[src/rtl/addsub_arbiter_pkg.sv]
// rtl/addsub_arbiter_pkg.sv - shared constants, state encoding and round-robin helpers
package addsub_arbiter_pkg;

    localparam int NREQ = 3;
    localparam int DW   = 16;

    localparam logic [DW-1:0] SAT_POS = 16'h7FFF;
    localparam logic [DW-1:0] SAT_NEG = 16'h8000;

    typedef enum logic [1:0] {
        ST_IDLE = 2'd0,
        ST_EXEC = 2'd1,
        ST_RESP = 2'd2
    } state_t;

    // First requester found when searching upward from ptr, wrapping at NREQ.
    function automatic logic [1:0] rr_pick(input logic [NREQ-1:0] req, input logic [1:0] ptr);
        logic [2:0] s;
        logic [1:0] idx;
        rr_pick = ptr;
        for (int k = NREQ - 1; k >= 0; k--) begin
            s   = {1'b0, ptr} + 3'(k);
            idx = (s >= 3'(NREQ)) ? 2'(s - 3'(NREQ)) : s[1:0];
            if (req[idx]) begin
                rr_pick = idx;
            end
        end
    endfunction

    function automatic logic [NREQ-1:0] onehot(input logic [1:0] idx);
        onehot = NREQ'(1) << idx;
    endfunction

endpackage

[src/rtl/addsub_arbiter_if.sv]
// rtl/addsub_arbiter_if.sv - requester-side bus of the shared add/sub unit
interface addsub_arbiter_if;
    import addsub_arbiter_pkg::*;

    logic [NREQ-1:0] req;
    logic [DW-1:0]   a0, a1, a2;
    logic [DW-1:0]   b0, b1, b2;
    logic [NREQ-1:0] sub;
    logic [NREQ-1:0] sat;
    logic [NREQ-1:0] gnt;
    logic [NREQ-1:0] vld;
    logic [DW-1:0]   res;
    logic            ovfl;
    logic            busy;

    modport master (
        output req, a0, a1, a2, b0, b1, b2, sub, sat,
        input  gnt, vld, res, ovfl, busy
    );

    modport slave (
        input  req, a0, a1, a2, b0, b1, b2, sub, sat,
        output gnt, vld, res, ovfl, busy
    );

endinterface

[src/rtl/addsub_arbiter_adder.sv]
// rtl/addsub_arbiter_adder.sv - 16-bit two's-complement adder/subtractor with overflow flag
module addsub_16bit (
    input  logic [15:0] a,
    input  logic [15:0] b,
    input  logic        sub,
    output logic [15:0] sum,
    output logic        ovfl
);

    logic [15:0] b_eff;

    // Subtract as A + ~B + 1; the carry-out is dropped by the 16-bit sum.
    assign b_eff = b ^ {16{sub}};
    assign sum   = a + b_eff + {15'd0, sub};
    // Overflow when both addends share a sign that the sum does not.
    assign ovfl  = (a[15] == b_eff[15]) && (sum[15] != a[15]);

endmodule

[src/rtl/addsub_arbiter.sv]
// rtl/addsub_arbiter.sv - round-robin arbiter sharing one add/sub datapath among three requesters
module addsub_arbiter
    import addsub_arbiter_pkg::*;
#(
    parameter int NREQ = addsub_arbiter_pkg::NREQ
) (
    input  logic              clk,
    input  logic              rst,
    addsub_arbiter_if.slave   bus
);

    state_t          state_q, state_d;
    logic            take;
    logic [1:0]      win;
    logic [1:0]      ptr_q;
    logic [1:0]      owner_q;
    logic [DW-1:0]   op_a_q, op_b_q;
    logic            op_sub_q, op_sat_q;
    logic [DW-1:0]   res_q;
    logic            ovfl_q;
    logic [NREQ-1:0] vld_q;
    logic [DW-1:0]   sel_a, sel_b;
    logic [DW-1:0]   add_sum, res_fin;
    logic            add_ovfl;

    assign win = rr_pick(bus.req, ptr_q);

    // Operand steering from the winning requester.
    always_comb begin
        sel_a = bus.a0;
        sel_b = bus.b0;
        case (win)
            2'd1: begin
                sel_a = bus.a1;
                sel_b = bus.b1;
            end
            2'd2: begin
                sel_a = bus.a2;
                sel_b = bus.b2;
            end
            default: begin
                sel_a = bus.a0;
                sel_b = bus.b0;
            end
        endcase
    end

    // State register.
    always_ff @(posedge clk) begin
        if (rst) begin
            state_q <= ST_IDLE;
        end else begin
            state_q <= state_d;
        end
    end

    // Next state and grant decision; a new grant may overlap the response cycle.
    always_comb begin
        state_d = state_q;
        take    = 1'b0;
        case (state_q)
            ST_IDLE, ST_RESP: begin
                if (!rst && (|bus.req)) begin
                    take    = 1'b1;
                    state_d = ST_EXEC;
                end else begin
                    state_d = ST_IDLE;
                end
            end
            ST_EXEC: state_d = ST_RESP;
            default: state_d = ST_IDLE;
        endcase
    end

    addsub_16bit u_addsub (
        .a    (op_a_q),
        .b    (op_b_q),
        .sub  (op_sub_q),
        .sum  (add_sum),
        .ovfl (add_ovfl)
    );

    assign res_fin = (op_sat_q && add_ovfl) ? (op_a_q[DW-1] ? SAT_NEG : SAT_POS) : add_sum;

    // Operand latch on grant, result capture in EXEC, single-cycle valid pulse.
    always_ff @(posedge clk) begin
        if (rst) begin
            ptr_q    <= 2'd0;
            owner_q  <= 2'd0;
            op_a_q   <= '0;
            op_b_q   <= '0;
            op_sub_q <= 1'b0;
            op_sat_q <= 1'b0;
            res_q    <= '0;
            ovfl_q   <= 1'b0;
            vld_q    <= '0;
        end else begin
            vld_q <= '0;
            if (take) begin
                ptr_q    <= (win == 2'd2) ? 2'd0 : win + 2'd1;
                owner_q  <= win;
                op_a_q   <= sel_a;
                op_b_q   <= sel_b;
                op_sub_q <= bus.sub[win];
                op_sat_q <= bus.sat[win];
            end
            if (state_q == ST_EXEC) begin
                res_q  <= res_fin;
                ovfl_q <= add_ovfl;
                vld_q  <= onehot(owner_q);
            end
        end
    end

    assign bus.gnt  = take ? onehot(win) : '0;
    assign bus.vld  = vld_q;
    assign bus.res  = res_q;
    assign bus.ovfl = ovfl_q;
    assign bus.busy = (state_q != ST_IDLE);

endmodule

[src/flat_wrapper.sv]
// flat-port wrapper written by rule: the top's interface ports become plain ports
module addsub_arbiter_flat import addsub_arbiter_pkg::*;
#(
    parameter int NREQ = addsub_arbiter_pkg::NREQ
)
  (clk, rst, bus_req, bus_a0, bus_a1, bus_a2, bus_b0, bus_b1, bus_b2, bus_sub, bus_sat, bus_gnt, bus_vld, bus_res, bus_ovfl, bus_busy);
  addsub_arbiter_if bus_i ();
  input  logic clk;
  input  logic rst;
  input wire logic [$bits(bus_i.req)-1:0] bus_req;
  input wire logic [$bits(bus_i.a0)-1:0] bus_a0;
  input wire logic [$bits(bus_i.a1)-1:0] bus_a1;
  input wire logic [$bits(bus_i.a2)-1:0] bus_a2;
  input wire logic [$bits(bus_i.b0)-1:0] bus_b0;
  input wire logic [$bits(bus_i.b1)-1:0] bus_b1;
  input wire logic [$bits(bus_i.b2)-1:0] bus_b2;
  input wire logic [$bits(bus_i.sub)-1:0] bus_sub;
  input wire logic [$bits(bus_i.sat)-1:0] bus_sat;
  output wire logic [$bits(bus_i.gnt)-1:0] bus_gnt;
  output wire logic [$bits(bus_i.vld)-1:0] bus_vld;
  output wire logic [$bits(bus_i.res)-1:0] bus_res;
  output wire logic [$bits(bus_i.ovfl)-1:0] bus_ovfl;
  output wire logic [$bits(bus_i.busy)-1:0] bus_busy;
  assign bus_i.req = bus_req;
  assign bus_i.a0 = bus_a0;
  assign bus_i.a1 = bus_a1;
  assign bus_i.a2 = bus_a2;
  assign bus_i.b0 = bus_b0;
  assign bus_i.b1 = bus_b1;
  assign bus_i.b2 = bus_b2;
  assign bus_i.sub = bus_sub;
  assign bus_i.sat = bus_sat;
  assign bus_gnt = bus_i.gnt;
  assign bus_vld = bus_i.vld;
  assign bus_res = bus_i.res;
  assign bus_ovfl = bus_i.ovfl;
  assign bus_busy = bus_i.busy;
  addsub_arbiter #(.NREQ(NREQ)) u_core (.clk(clk), .rst(rst), .bus(bus_i));
endmodule
[config.mk]
export PLATFORM = asap7
export DESIGN_NAME = addsub_arbiter_flat
export DESIGN_NICKNAME = d
export VERILOG_FILES = /design/src/rtl/addsub_arbiter_pkg.sv /design/src/rtl/addsub_arbiter_if.sv /design/src/rtl/addsub_arbiter_adder.sv /design/src/rtl/addsub_arbiter.sv /design/src/flat_wrapper.sv
export SDC_FILE = /design/constraint.sdc
export NUM_CORES = 1
export LEC_CHECK = 0
export CAP_MARGIN = 20
export CORE_MARGIN = 0.75
export CORE_UTILIZATION = 55
export CORNER = BC
export DETAILED_ROUTE_END_ITERATION = 12
export DONT_BUFFER_PORTS = 1
export GPL_ROUTABILITY_DRIVEN = 0
export PLACE_DENSITY = 0.71
export SLEW_MARGIN = 15
export SYNTH_ARGS = -nofsm -noshare
export SYNTH_HDL_FRONTEND = slang
export SYNTH_HIERARCHICAL = 1
export SYNTH_MINIMUM_KEEP_SIZE = 0
export SYNTH_SLANG_ARGS = --single-unit
[constraint.sdc]
# times in ps, capacitances in fF
create_clock -name clk -period 480 [get_ports clk]
set_input_delay 96 -clock clk [delete_from_list [all_inputs] [get_ports clk]]
set_output_delay 96 -clock clk [all_outputs]
set_load 3 [all_outputs]
; ---- Yosys cells after proc, flatten, opt, wreduce, memory -nomap -nowiden
; Index checks and enable logic that the tools add are counted.
[op_classes]
add_sub_neg = 8
magnitude_cmp = 7
eq_ne = 6
shifts = 2
muxes = 26
bitwise_logic = 2
reduce_logical = 9
[ops]
columns = cell, n
row1 = $pmux 16 s2, 2
row2 = $mux 16, 2
row3 = $add 16x1->16, 1
row4 = $add 16x16->16, 1
row5 = $xor 16x16->16, 1
row6 = $mux 2, 7
row7 = $lt 2x3->1 const B, 4
row8 = $bmux 1 s2, 5
row9 = $mux 1, 8
row10 = $ge 3x2->1 const B, 2
row11 = $shl 1x2->3 const A, 2
row12 = $sub 2x2->2 const B, 3
row13 = $eq 2x1->1 const B, 2
row14 = $eq 2x2->1 const B, 2
row15 = $pmux 2 s2, 1
row16 = $reduce_or 2->1, 2
row17 = $add 2x1->3 const B, 1
row18 = $add 2x2->3 const B, 1
row19 = $logic_and 1x1->1, 3
row20 = $mux 3, 1
row21 = $reduce_or 3->1, 1
row22 = $add 2x1->2 const B, 1
row23 = $ge 2x2->1 const B, 1
row24 = $logic_not 2->1, 1
row25 = other kinds (5), 5
[word_totals]
regBits = 60

; ---- Logic depth before layout (Yosys ltp)
; Gate-level depths: netlist of the first run.
[depth]
ltp_word = 10
mapped_depth = 16
ltp_nobuf = 13

; ---- Hierarchy
; The synthesis of the first run kept the hierarchy.
[modules_own_cells]
columns = mod, n_inst, cells_per_inst, area_each_um2, seq_area_each_um2
row1 = addsub_arbiter, 1, 394, 47.327, 17.496
row2 = addsub_16bit, 1, 205, 23.022, 0.000

; ---- Worst setup path after synthesis of the first run
; No wires, ideal clock.
[synth_path]
kind = register -> register
startpoint = reg u_core.op_sub_q
endpoint = reg u_core.res_q[12], in the netlist u_core/bus.res[12]
setup_time_ps = 10.1
arrival_ps = 364.8
required_ps = 469.9
path_slack_ps = 105.1
path_stages_with_launch = 17
path_buffers = 4
synth_period_minus_slack_ps = 374.9
cell_sequence = DFFHQNx1 -> INVx1 -> BUFx6f -> BUFx2 -> BUFx2 -> BUFx2 -> XOR2x2 -> FAx1 -> AND2x2 -> MAJx2 -> OR3x1 -> AO21x1 -> AO32x1 -> OA21x2 -> XNOR2x1 -> AO21x1 -> OA211x2
[synth_rtl]
columns = item, line_no
row1 = from (decl), addsub_arbiter.sv:18  ; logic op_sub_q, op_sat_q;
row2 = from (signal assigned), addsub_arbiter.sv:104  ; op_sub_q <= bus.sub[win];
row3 = $xor 16x16->16, addsub_arbiter_adder.sv:13  ; assign b_eff = b ^ {16{sub}};
row4 = $add 16x16->16, addsub_arbiter_adder.sv:14  ; assign sum = a + b_eff + {15'd0, sub};
row5 = $add 16x1->16 (*), addsub_arbiter_adder.sv:14
row6 = named net u_core.add_sum[12], addsub_arbiter.sv:23  ; logic [DW-1:0] add_sum, res_fin;
row7 = $mux 16 (*), addsub_arbiter.sv:83  ; assign res_fin = (op_sat_q && add_ovfl) ? (op_a_q[DW-1] ? SAT_NEG : SAT_POS) : add_sum;
row8 = to (signal assigned), addsub_arbiter.sv:108  ; res_q <= res_fin;
row9 = to (decl), addsub_arbiter.sv:19  ; logic [DW-1:0] res_q;
; Mark *: on every way through the listed nets, which the timed path passes. The rest lies on a longest branch.
; A chain may end at the register's enable or synchronous reset.

; ---- Final worst setup path of the first run
[layout_path]
startpoint = reg u_core.op_sub_q
endpoint = reg u_core.res_q[13], in the netlist u_core/bus.res[13]
[layout_via]
elab_chain_len = 7
[layout_lines]
columns = item, line_no
row1 = $xor 16x16->16, addsub_arbiter_adder.sv:13
row2 = $add 16x16->16, addsub_arbiter_adder.sv:14
row3 = $add 16x1->16, addsub_arbiter_adder.sv:14
row4 = $ne 1x1->1, addsub_arbiter_adder.sv:16  ; assign ovfl = (a[15] == b_eff[15]) && (sum[15] != a[15]);
row5 = $logic_and 1x1->1 (*), addsub_arbiter_adder.sv:16
row6 = named net u_core.add_ovfl, addsub_arbiter.sv:24  ; logic add_ovfl;
row7 = $logic_and 1x1->1 (*), addsub_arbiter.sv:83
row8 = $mux 16 (*), addsub_arbiter.sv:83
; Marked as above.

==> results of run 1 <==
[logic make-up after synthesis]
kind of cell,synth area share
compound gates,0.4242
xor+xnor,0.1103
fa+ha+maj,0.008497
buf+inv,0.1159
flops,0.2487
simple gates,0.09244
[routing by layer]
metal	share of wire	vias to the layer above
M7	0	-
M6	0	0
M5	0.043	0
M4	0.078	62
M3	0.46	268
M2	0.41	2577
M1	-	2029
[sequential cells by signal, summed over array words and instances (netlist names)]
name	flops
u_core/bus.res	16
u_core/op_a_q	16
u_core/op_b_q	16
u_core/bus.vld	3
u_core/owner_q	2
u_core/ptr_q	2
u_core/state_q	2
u_core/bus.ovfl	1
u_core/op_sat_q	1
u_core/op_sub_q	1
[cell usage after synthesis, drive strengths merged (2+ instances only)]
library cell / instances
AO21: 125
INV: 92
DFFHQN: 60
OA21: 55
BUF: 42
XNOR2: 37
AO22: 35
OA211: 30
NAND2: 22
AND2: 16
AO221: 16
OR3: 12
XOR2: 11
AND3: 9
NOR2: 9
AOI21: 5
OAI21: 4
MAJ: 3
OA22: 3
OR2: 2
[metrics by stage]
step           hold WS, ps    util  area (sq um)  instances
2_1_floorplan        38.80       -         70.35        599
3_3_place_gp         39.85  0.5515         68.91        642
3_5_place_dp         40.59  0.5550         69.34        644
4_1_cts              40.85  0.5726         71.54        660
5_1_grt              42.96  0.5726         71.54        660
6_report             40.98  0.5726         71.54        660
[power by group through the flow]
stage / clock, mW / combinational [mW] / sequential (mW)
floorplan: 0 / 0.459 / 0.240
global placement: 0 / 0.468 / 0.242
detailed placement: 0 / 0.475 / 0.243
global route: 0.193 / 0.495 / 0.238
CTS: 0.187 / 0.476 / 0.237
finish: 0.186 / 0.475 / 0.236
[final timing paths]
kind / depth (start not counted) / slack [ps] / endpoint / from
worst min-delay path: 1 / 41 / u_core/owner_q[0]$_SDFFE_PP0P_ / u_core/owner_q[0]$_SDFFE_PP0P_
worst max-delay path: 12 / 109 / u_core/bus.res[13]$_SDFFE_PP0P_ / u_core/op_sub_q$_SDFFE_PP0P_
worst max register to register: 12 / 109 / u_core/bus.res[13]$_SDFFE_PP0P_ / u_core/op_sub_q$_SDFFE_PP0P_
worst min register to register: 1 / 41 / u_core/owner_q[0]$_SDFFE_PP0P_ / u_core/owner_q[0]$_SDFFE_PP0P_
[layout make-up]
cell class                      instances  area (sq um)
Sequential cell                        60         17.50
Multi-Input combinational cell        405         44.70
Inverter                               92         4.053
Timing Repair Buffer                    5        0.6998
Clock inverter                          1       0.07290
Tap cell                               82         2.391
Fill cell                             695         53.39
Clock buffer                           15         2.129
==> flow_summary.toml, run 1 <==
[outcome]
status = "completed"

[route]
drt-initial-drc-count = 129
wl_m3_um = 603
wl_m4_um = 101
wl_m2_um = 537
wl_mm = 1.298
avgViaCountPerCell = 7.479
wl_per_cell_um = 1.967
detail-route-antenna-nets = 0
first_pass_iters = 4
via_count = 4936
route.detailed.drc = 0

[yosys]
avgSynthCellArea_sq_um = 0.1174
async_flop_share = 0
ys_seq_elements = 60
netlist_area_sq_um = 70.35
yosys_warnings = 34
syn_inst = 599
synth.distinct_cells = 40
synth_flop_cell = "DFFHQNx1"
synth_top_area_frac = 0.2487
synthTopCellsByArea = "DFFHQNx1 25%, AO21x1 15%, OA21x2 8.0%"
ys_seq_area_frac = 0.2487
yosysTopAreaCell = "DFFHQNx1"
syn_nets = 707

[sta]
max_slew.worst_pin.slew_ps = 125.4
clock_skew_ps = 3.192
finalSetupViolCount = 0
relSlewSlack = 0.6081
hold_viol = 0
worst_slack_ps = 109.2
maxSlewViolCount = 0
max_clock_freq_ghz = 2.697
setup-tns-final_ps = 0
fin_crit_ps = 370.8
min_period_over_period = 0.7725
rsz0062_at_grt = "no"

[cts]
cts-buffers-inserted = 9
cts_tree = "built"
clk_pin_slew_ps = 16
cts_resized = 0
clock_path_buffers = 2
clock_latency_ps = 46
holdBufCountCts = 0
cts_setup_buffers = 0
htree_levels = 3
cts_sinks = 60
cts.root.buffer_cell = "BUFx4"

[global_routing]
gr-usage-m3 = 0.1849
grt-ovfl-total = 0
grt_most_used_layer = "M2"
grt_pass1_wl_mm = 2.075
grt_max_degree = 41
grt_usage = 0.09567
grtUsagem2 = 0.2171
grt_util_m4 = 0.03077
grt_pass1_vias = 4743

[critical_path]
required_ps = 518
cp_slowest_stage_delay_ps = 56
crit_family = "compound AO/OA/AOI/OAI gates"
cp.arrival_ps = 409
startpoint_type = "flip-flop"
crit_path_max_fanout = 24
cpMaxStageDelayCell = "INVx1"
worstPathCellList = "INVx1 -> BUFx3 -> NAND3x1 -> AO21x1 -> OR3x1 -> OA211x2 -> OAI21x1 -> AO22x2 -> AO22x2 -> AND3x1 -> AO21x1 -> OA211x2"
crit_buf_inv = 2
endpoint_kind = "flip-flop"
critical_path_class = "reg2reg"

[power_and_ir_drop]
p_sw_frac = 0.3300
powerDensity_nw_per_um2 = 12540
switchingPower_uw = 296.0
clockPowerShare = 0.207
vdd_ir_drop_max_mv = 5.310
finalPower_uw = 897.1
power_leakage_nw = 42.17
seq_power_share = 0.263
internal-power_uw = 601.0
p_comb_frac = 0.529

[place]
port_buffers = 0
dp_slack_ps = 106.6
dpl.hpwl_mm = 1.028

[floorplan]
core-area_sq_um = 124.9
die_h_um = 12.81
die_w_um = 12.81
start_util = 0.5631
rows = 41
dieArea_sq_um = 164.1
ioPinCount = 131

[hold_path]
hold_path.class = "reg2reg"

[cells_and_area]
drive_above_1_share = 0.3183
layout_commonest_cell = "AO21x1"
syn_to_final_growth_pct = 1.699
final_cell_mix = "123 x AO21x1, 90 x INVx1, 60 x DFFHQNx1"
antenna_cells = 0
fin_nets = 681

[flow_run]
maxCapViolCount = 0
No activity file was read; power rests on OpenSTA's default activity.
==> run 2: changes to the inputs <==
clock period = 375 ps   (was 480 ps; I/O delays follow)
==> run 2 against run 1 <==
  * Clock power rose by 42%
  * Worst setup slack got worse by 87 ps
  * Critical path depth did not move
  * Count of clock-buffer cells in the layout rose by 1
  * Critical endpoint is now u_core/bus.res[11]$_SDFFE_PP0P_
  * Flip-flop and latch count did not move
  * Hold slack got worse by 4.3 ps
  * Fmax rose by 5.1%
  * Largest cell class unchanged
==> flow_summary.toml, run 2 (synthesis gave the netlist of run 1 again) <==
[hold_path]
hold_path.class = "in2reg"

[route]
wl_per_cell_um = 1.961
via_count = 4950
route.detailed.drc = 0
detail-route-antenna-nets = 0
avgViaCountPerCell = 7.500
wl_mm = 1.294
first_pass_iters = 4
drt-initial-drc-count = 128

[cells_and_area]
syn_to_final_growth_pct = 1.802
fin_nets = 681
layout_commonest_cell = "AO21x1"
stdcell_count = 660
antenna_cells = 0
fillCellCount = 691
drive_above_1_share = 0.3183
utilization = 0.5732
fin_area_sq_um = 71.62
final_cell_mix = "123 x AO21x1, 90 x INVx1, 60 x DFFHQNx1"

[cts]
clock_path_buffers = 2
cts-buffers-inserted = 9
htree_levels = 3
cts_setup_buffers = 0
cts_sinks = 60
cts.root.buffer_cell = "BUFx4"
clock_latency_ps = 46
holdBufCountCts = 0
cts_tree = "built"
cts_resized = 0
clk_pin_slew_ps = 16

[place]
placedCellCount = 644
dp_slack_ps = 21.07
port_buffers = 0
dpl.hpwl_mm = 1.015
place_area_sq_um = 69.14

[floorplan]
start_util = 0.5631
core-area_sq_um = 124.9
die_h_um = 12.81
ioPinCount = 131
rows = 41
die_w_um = 12.81
dieArea_sq_um = 164.1

[sta]
finalSetupViolCount = 0
setup-tns-final_ps = 0
fin_crit_ps = 352.8
max_slew.worst_pin.slew_ps = 139.2
min_period_over_period = 0.9407
worst_slack_ps = 22.24
clock_skew_ps = 3.143
hold_viol = 0
max_clock_freq_ghz = 2.835
relSlewSlack = 0.5650
maxSlewViolCount = 0
holdWs_ps = 36.66
rsz0062_at_grt = "no"

[critical_path]
cp.arrival_ps = 390
startpoint_type = "flip-flop"
required_ps = 412
crit_path_max_fanout = 31
endpoint_kind = "flip-flop"
critical_path_class = "reg2reg"

[power_and_ir_drop]
powerDensity_nw_per_um2 = 16380
power_leakage_nw = 42.26
vdd_ir_drop_max_mv = 11.75
finalPower_mw = 1.173

[global_routing]
grt_pass1_wl_mm = 2.110
grt_pass1_vias = 4692
grt_most_used_layer = "M2"
grt_usage = 0.09684
grtUsagem2 = 0.2221
grt_util_m4 = 0.03297
grt_max_degree = 41
grt-ovfl-total = 0
gr-usage-m3 = 0.1855

[flow_run]
maxCapViolCount = 0

[outcome]
status = "completed"
run 2: changes by cell type in the layout (fill, tap and decap cells not counted):
cell,previous run,this run
BUFx10,1,0
BUFx12,3,4
BUFx3,3,4
BUFx4f,2,1
BUFx6f,0,1
INVx3,1,0
run 2: worst max-delay path: stages, from the launching register on:
cell and delay [ps]:
DFFHQNx1 37, INVx1 34, BUFx6f 35, OR3x1 24, AO21x1 18, OR3x1 21, OA211x2 31, OAI21x1 14
AO22x2 21, AO22x2 21, AND3x1 46, AO21x1 20, OA211x2 19
run 2: area by class of cell:
type / instances / area (sq um) / share of cell area
multi-input cells: 405 / 44.70 / 0.6242
flip-flops and latches: 60 / 17.50 / 0.2443
inverters: 92 / 4.053 / 0.05660
clock buffers: 16 / 2.479 / 0.03461
well taps: 82 / 2.391 / 0.03339
repair buffers: 5 / 0.4957 / 0.006922
run 2: final timing paths:
check / to / cells past startpoint / from / slack (ps)
min reg2reg: u_core/owner_q[0]$_SDFFE_PP0P_ / 1 / u_core/owner_q[0]$_SDFFE_PP0P_ / 41
max: u_core/bus.res[11]$_SDFFE_PP0P_ / 12 / u_core/op_sub_q$_SDFFE_PP0P_ / 22
max reg2reg: u_core/bus.res[11]$_SDFFE_PP0P_ / 12 / u_core/op_sub_q$_SDFFE_PP0P_ / 22
min: u_core/owner_q[0]$_SDFFE_PP0P_ / 2 / rst / 37
run 2: where the power goes:
group	leakage, nW	switching (mW)	internal [mW]
Combinational	30.6	0.273	0.333
Sequential	9.52	0.0130	0.290
Clock	2.19	0.0910	0.173
Total	42.3	0.377	0.796
run 2: routing by layer:
layer / wire length, um / share of wire
M2: 523 / 0.40
M3: 589 / 0.46
M4: 125 / 0.097
M5: 56 / 0.043
M6: 0 / 0
M7: 0 / 0
==> run 3: changes to the inputs <==
ABC_AREA = 1   (was default)
CAP_MARGIN = 25   (was 20)
CORE_MARGIN = 1   (was 0.75)
==> run 3 against run 2 <==
  * Non-clock buffer count increased by 5
  * Die area increased by 26%
  * Flip-flop and latch count unchanged
  * Cell count increased by 24%
  * Highest routed layer unchanged
==> flow_summary.toml, run 3 <==
[cts]
clock_latency_ps = 47
holdBufCountCts = 0
clk_pin_slew_ps = 15
cts_setup_buffers = 0
cts_resized = 0
cts_sinks = 60
cts.root.buffer_cell = "BUFx4"
clock_path_buffers = 2
htree_levels = 3
cts_tree = "built"
cts-buffers-inserted = 9

[sta]
fin_crit_ps = 346.2
maxSlewViolCount = 0
min_period_over_period = 0.9231
holdWs_ps = 30.87
max_slew.worst_pin.slew_ps = 144.0
finalSetupViolCount = 0
relSlewSlack = 0.5499
rsz0062_at_grt = "no"
max_clock_freq_ghz = 2.889
hold_viol = 0
worst_slack_ps = 28.84
setup-tns-final_ps = 0
clock_skew_ps = 2.915

[power_and_ir_drop]
vdd_ir_drop_max_mv = 4.476
power_leakage_nw = 50.44
powerDensity_nw_per_um2 = 17660
finalPower_mw = 1.527

[yosys]
synthTopCellsByArea = "DFFHQNx1 21%, NOR2x1 13%, OAI21x1 8.7%"
yosys_warnings = 34
yosysMostFrequentCell = "INVx1"
ys_seq_elements = 60
synth_top_area_frac = 0.2075
async_flop_share = 0
synth.distinct_cells = 29
synth_flop_cell = "DFFHQNx1"
syn_inst = 737
avgSynthCellArea_sq_um = 0.1144
ys_top_cells_by_count = "148 x INVx1, 122 x NOR2x1, 63 x OAI21x1"
yosysTopAreaCell = "DFFHQNx1"
ys_seq_area_frac = 0.2075
netlist_area_sq_um = 84.33
syn_nets = 845

[cells_and_area]
antenna_cells = 0
layout_commonest_cell = "INVx1"
fillCellCount = 829
final_cell_mix = "148 x INVx1, 122 x NOR2x1, 63 x OAI21x1"
fin_nets = 830
utilization = 0.5782
drive_above_1_share = 0.2036
syn_to_final_growth_pct = 2.558

[global_routing]
grt_pass1_wl_mm = 2.425
grt-ovfl-total = 0
grt_max_degree = 52
grt_usage = 0.08941
grt_pass1_vias = 5309

[critical_path]
endpoint_kind = "flip-flop"
cp.arrival_ps = 387
required_ps = 415
r2r_slack_ps = 29
crit_path_max_fanout = 16
critical_path_class = "reg2reg"
startpoint_type = "flip-flop"

[route]
wl_mm = 1.481
drt-initial-drc-count = 137
avgViaCountPerCell = 6.616
detail-route-antenna-nets = 0
via_count = 5405
first_pass_iters = 4
wl_per_cell_um = 1.813
route.detailed.drc = 0

[floorplan]
die_w_um = 14.38
ioPinCount = 131
core-area_sq_um = 149.6
die_h_um = 14.38
start_util = 0.5637
rows = 45
dieArea_sq_um = 206.8

[hold_path]
hold_path.class = "in2reg"

[outcome]
status = "completed"

[place]
dp_slack_ps = 29.46
port_buffers = 0
dpl.hpwl_mm = 1.240

[flow_run]
maxCapViolCount = 0
## run 3: report_power, final
group / switching, mW / internal (mW)
registers: 0.0266 / 0.301
logic: 0.554 / 0.383
clock network: 0.0951 / 0.168
## run 3: routing by layer
metal / GRT usage / routed length, um
M5: 0.03158 / 80
M3: 0.1600 / 658
M4: 0.04869 / 139
M6: 0 / 0
M7: 0 / 0
M2: 0.2001 / 603
## run 3: path summary, 6_finish.rpt
path,startpoint,end,cells after the start
setup reg to reg,u_core/op_sub_q$_SDFFE_PP0P_,u_core/bus.res[11]$_SDFFE_PP0P_,14
hold reg to reg,u_core/owner_q[1]$_SDFFE_PP0P_,u_core/bus.vld[0]$_SDFF_PP0_,1
setup / recovery,u_core/op_sub_q$_SDFFE_PP0P_,u_core/bus.res[11]$_SDFFE_PP0P_,14
hold / removal,bus_sub[0],u_core/op_sub_q$_SDFFE_PP0P_,2
## run 3: cell type report
class                   instances  area [sq um]  area share
flip-flops and latches         60         17.50      0.2023
well taps                      90         2.624     0.03034
multi-input cells             487         55.94      0.6468
inverters                     154         6.867     0.07940
clock buffers                  16         2.449     0.02832
repair buffers                 10         1.108     0.01281
## run 3: cell families after synthesis
kind of cell | count (synthesis) | share of synthesized area
adders and majority gates | 1 | 0.002420
xor gates and xnor gates | 51 | 0.09751
DFF | 60 | 0.2075
and+or+nand+nor | 252 | 0.3062
AOI/OAI and AO/OA | 183 | 0.2571
buffers and inverters | 190 | 0.1293
## run 3: through the flow
step           cells  cell area [sq um]
6_report         817              86.49
5_1_grt          817              86.49
4_1_cts          817              86.49
3_5_place_dp     801              84.04
3_3_place_gp     801              84.04
2_1_floorplan    737              84.33
## run 3: worst max-delay path, cell delays in order (launching register included)
cell      delay [ps]
DFFHQNx1          39
INVx1              8
BUFx3             26
XOR2x2            37
XOR2x2            33
NAND2x1           16
OAI21x1           19
INVx1             15
OAI21x1           17
OAI21x1           12
NAND2x2           11
AND2x2            17
INVx1             43
NAND2x1           22
AOI221x1          16
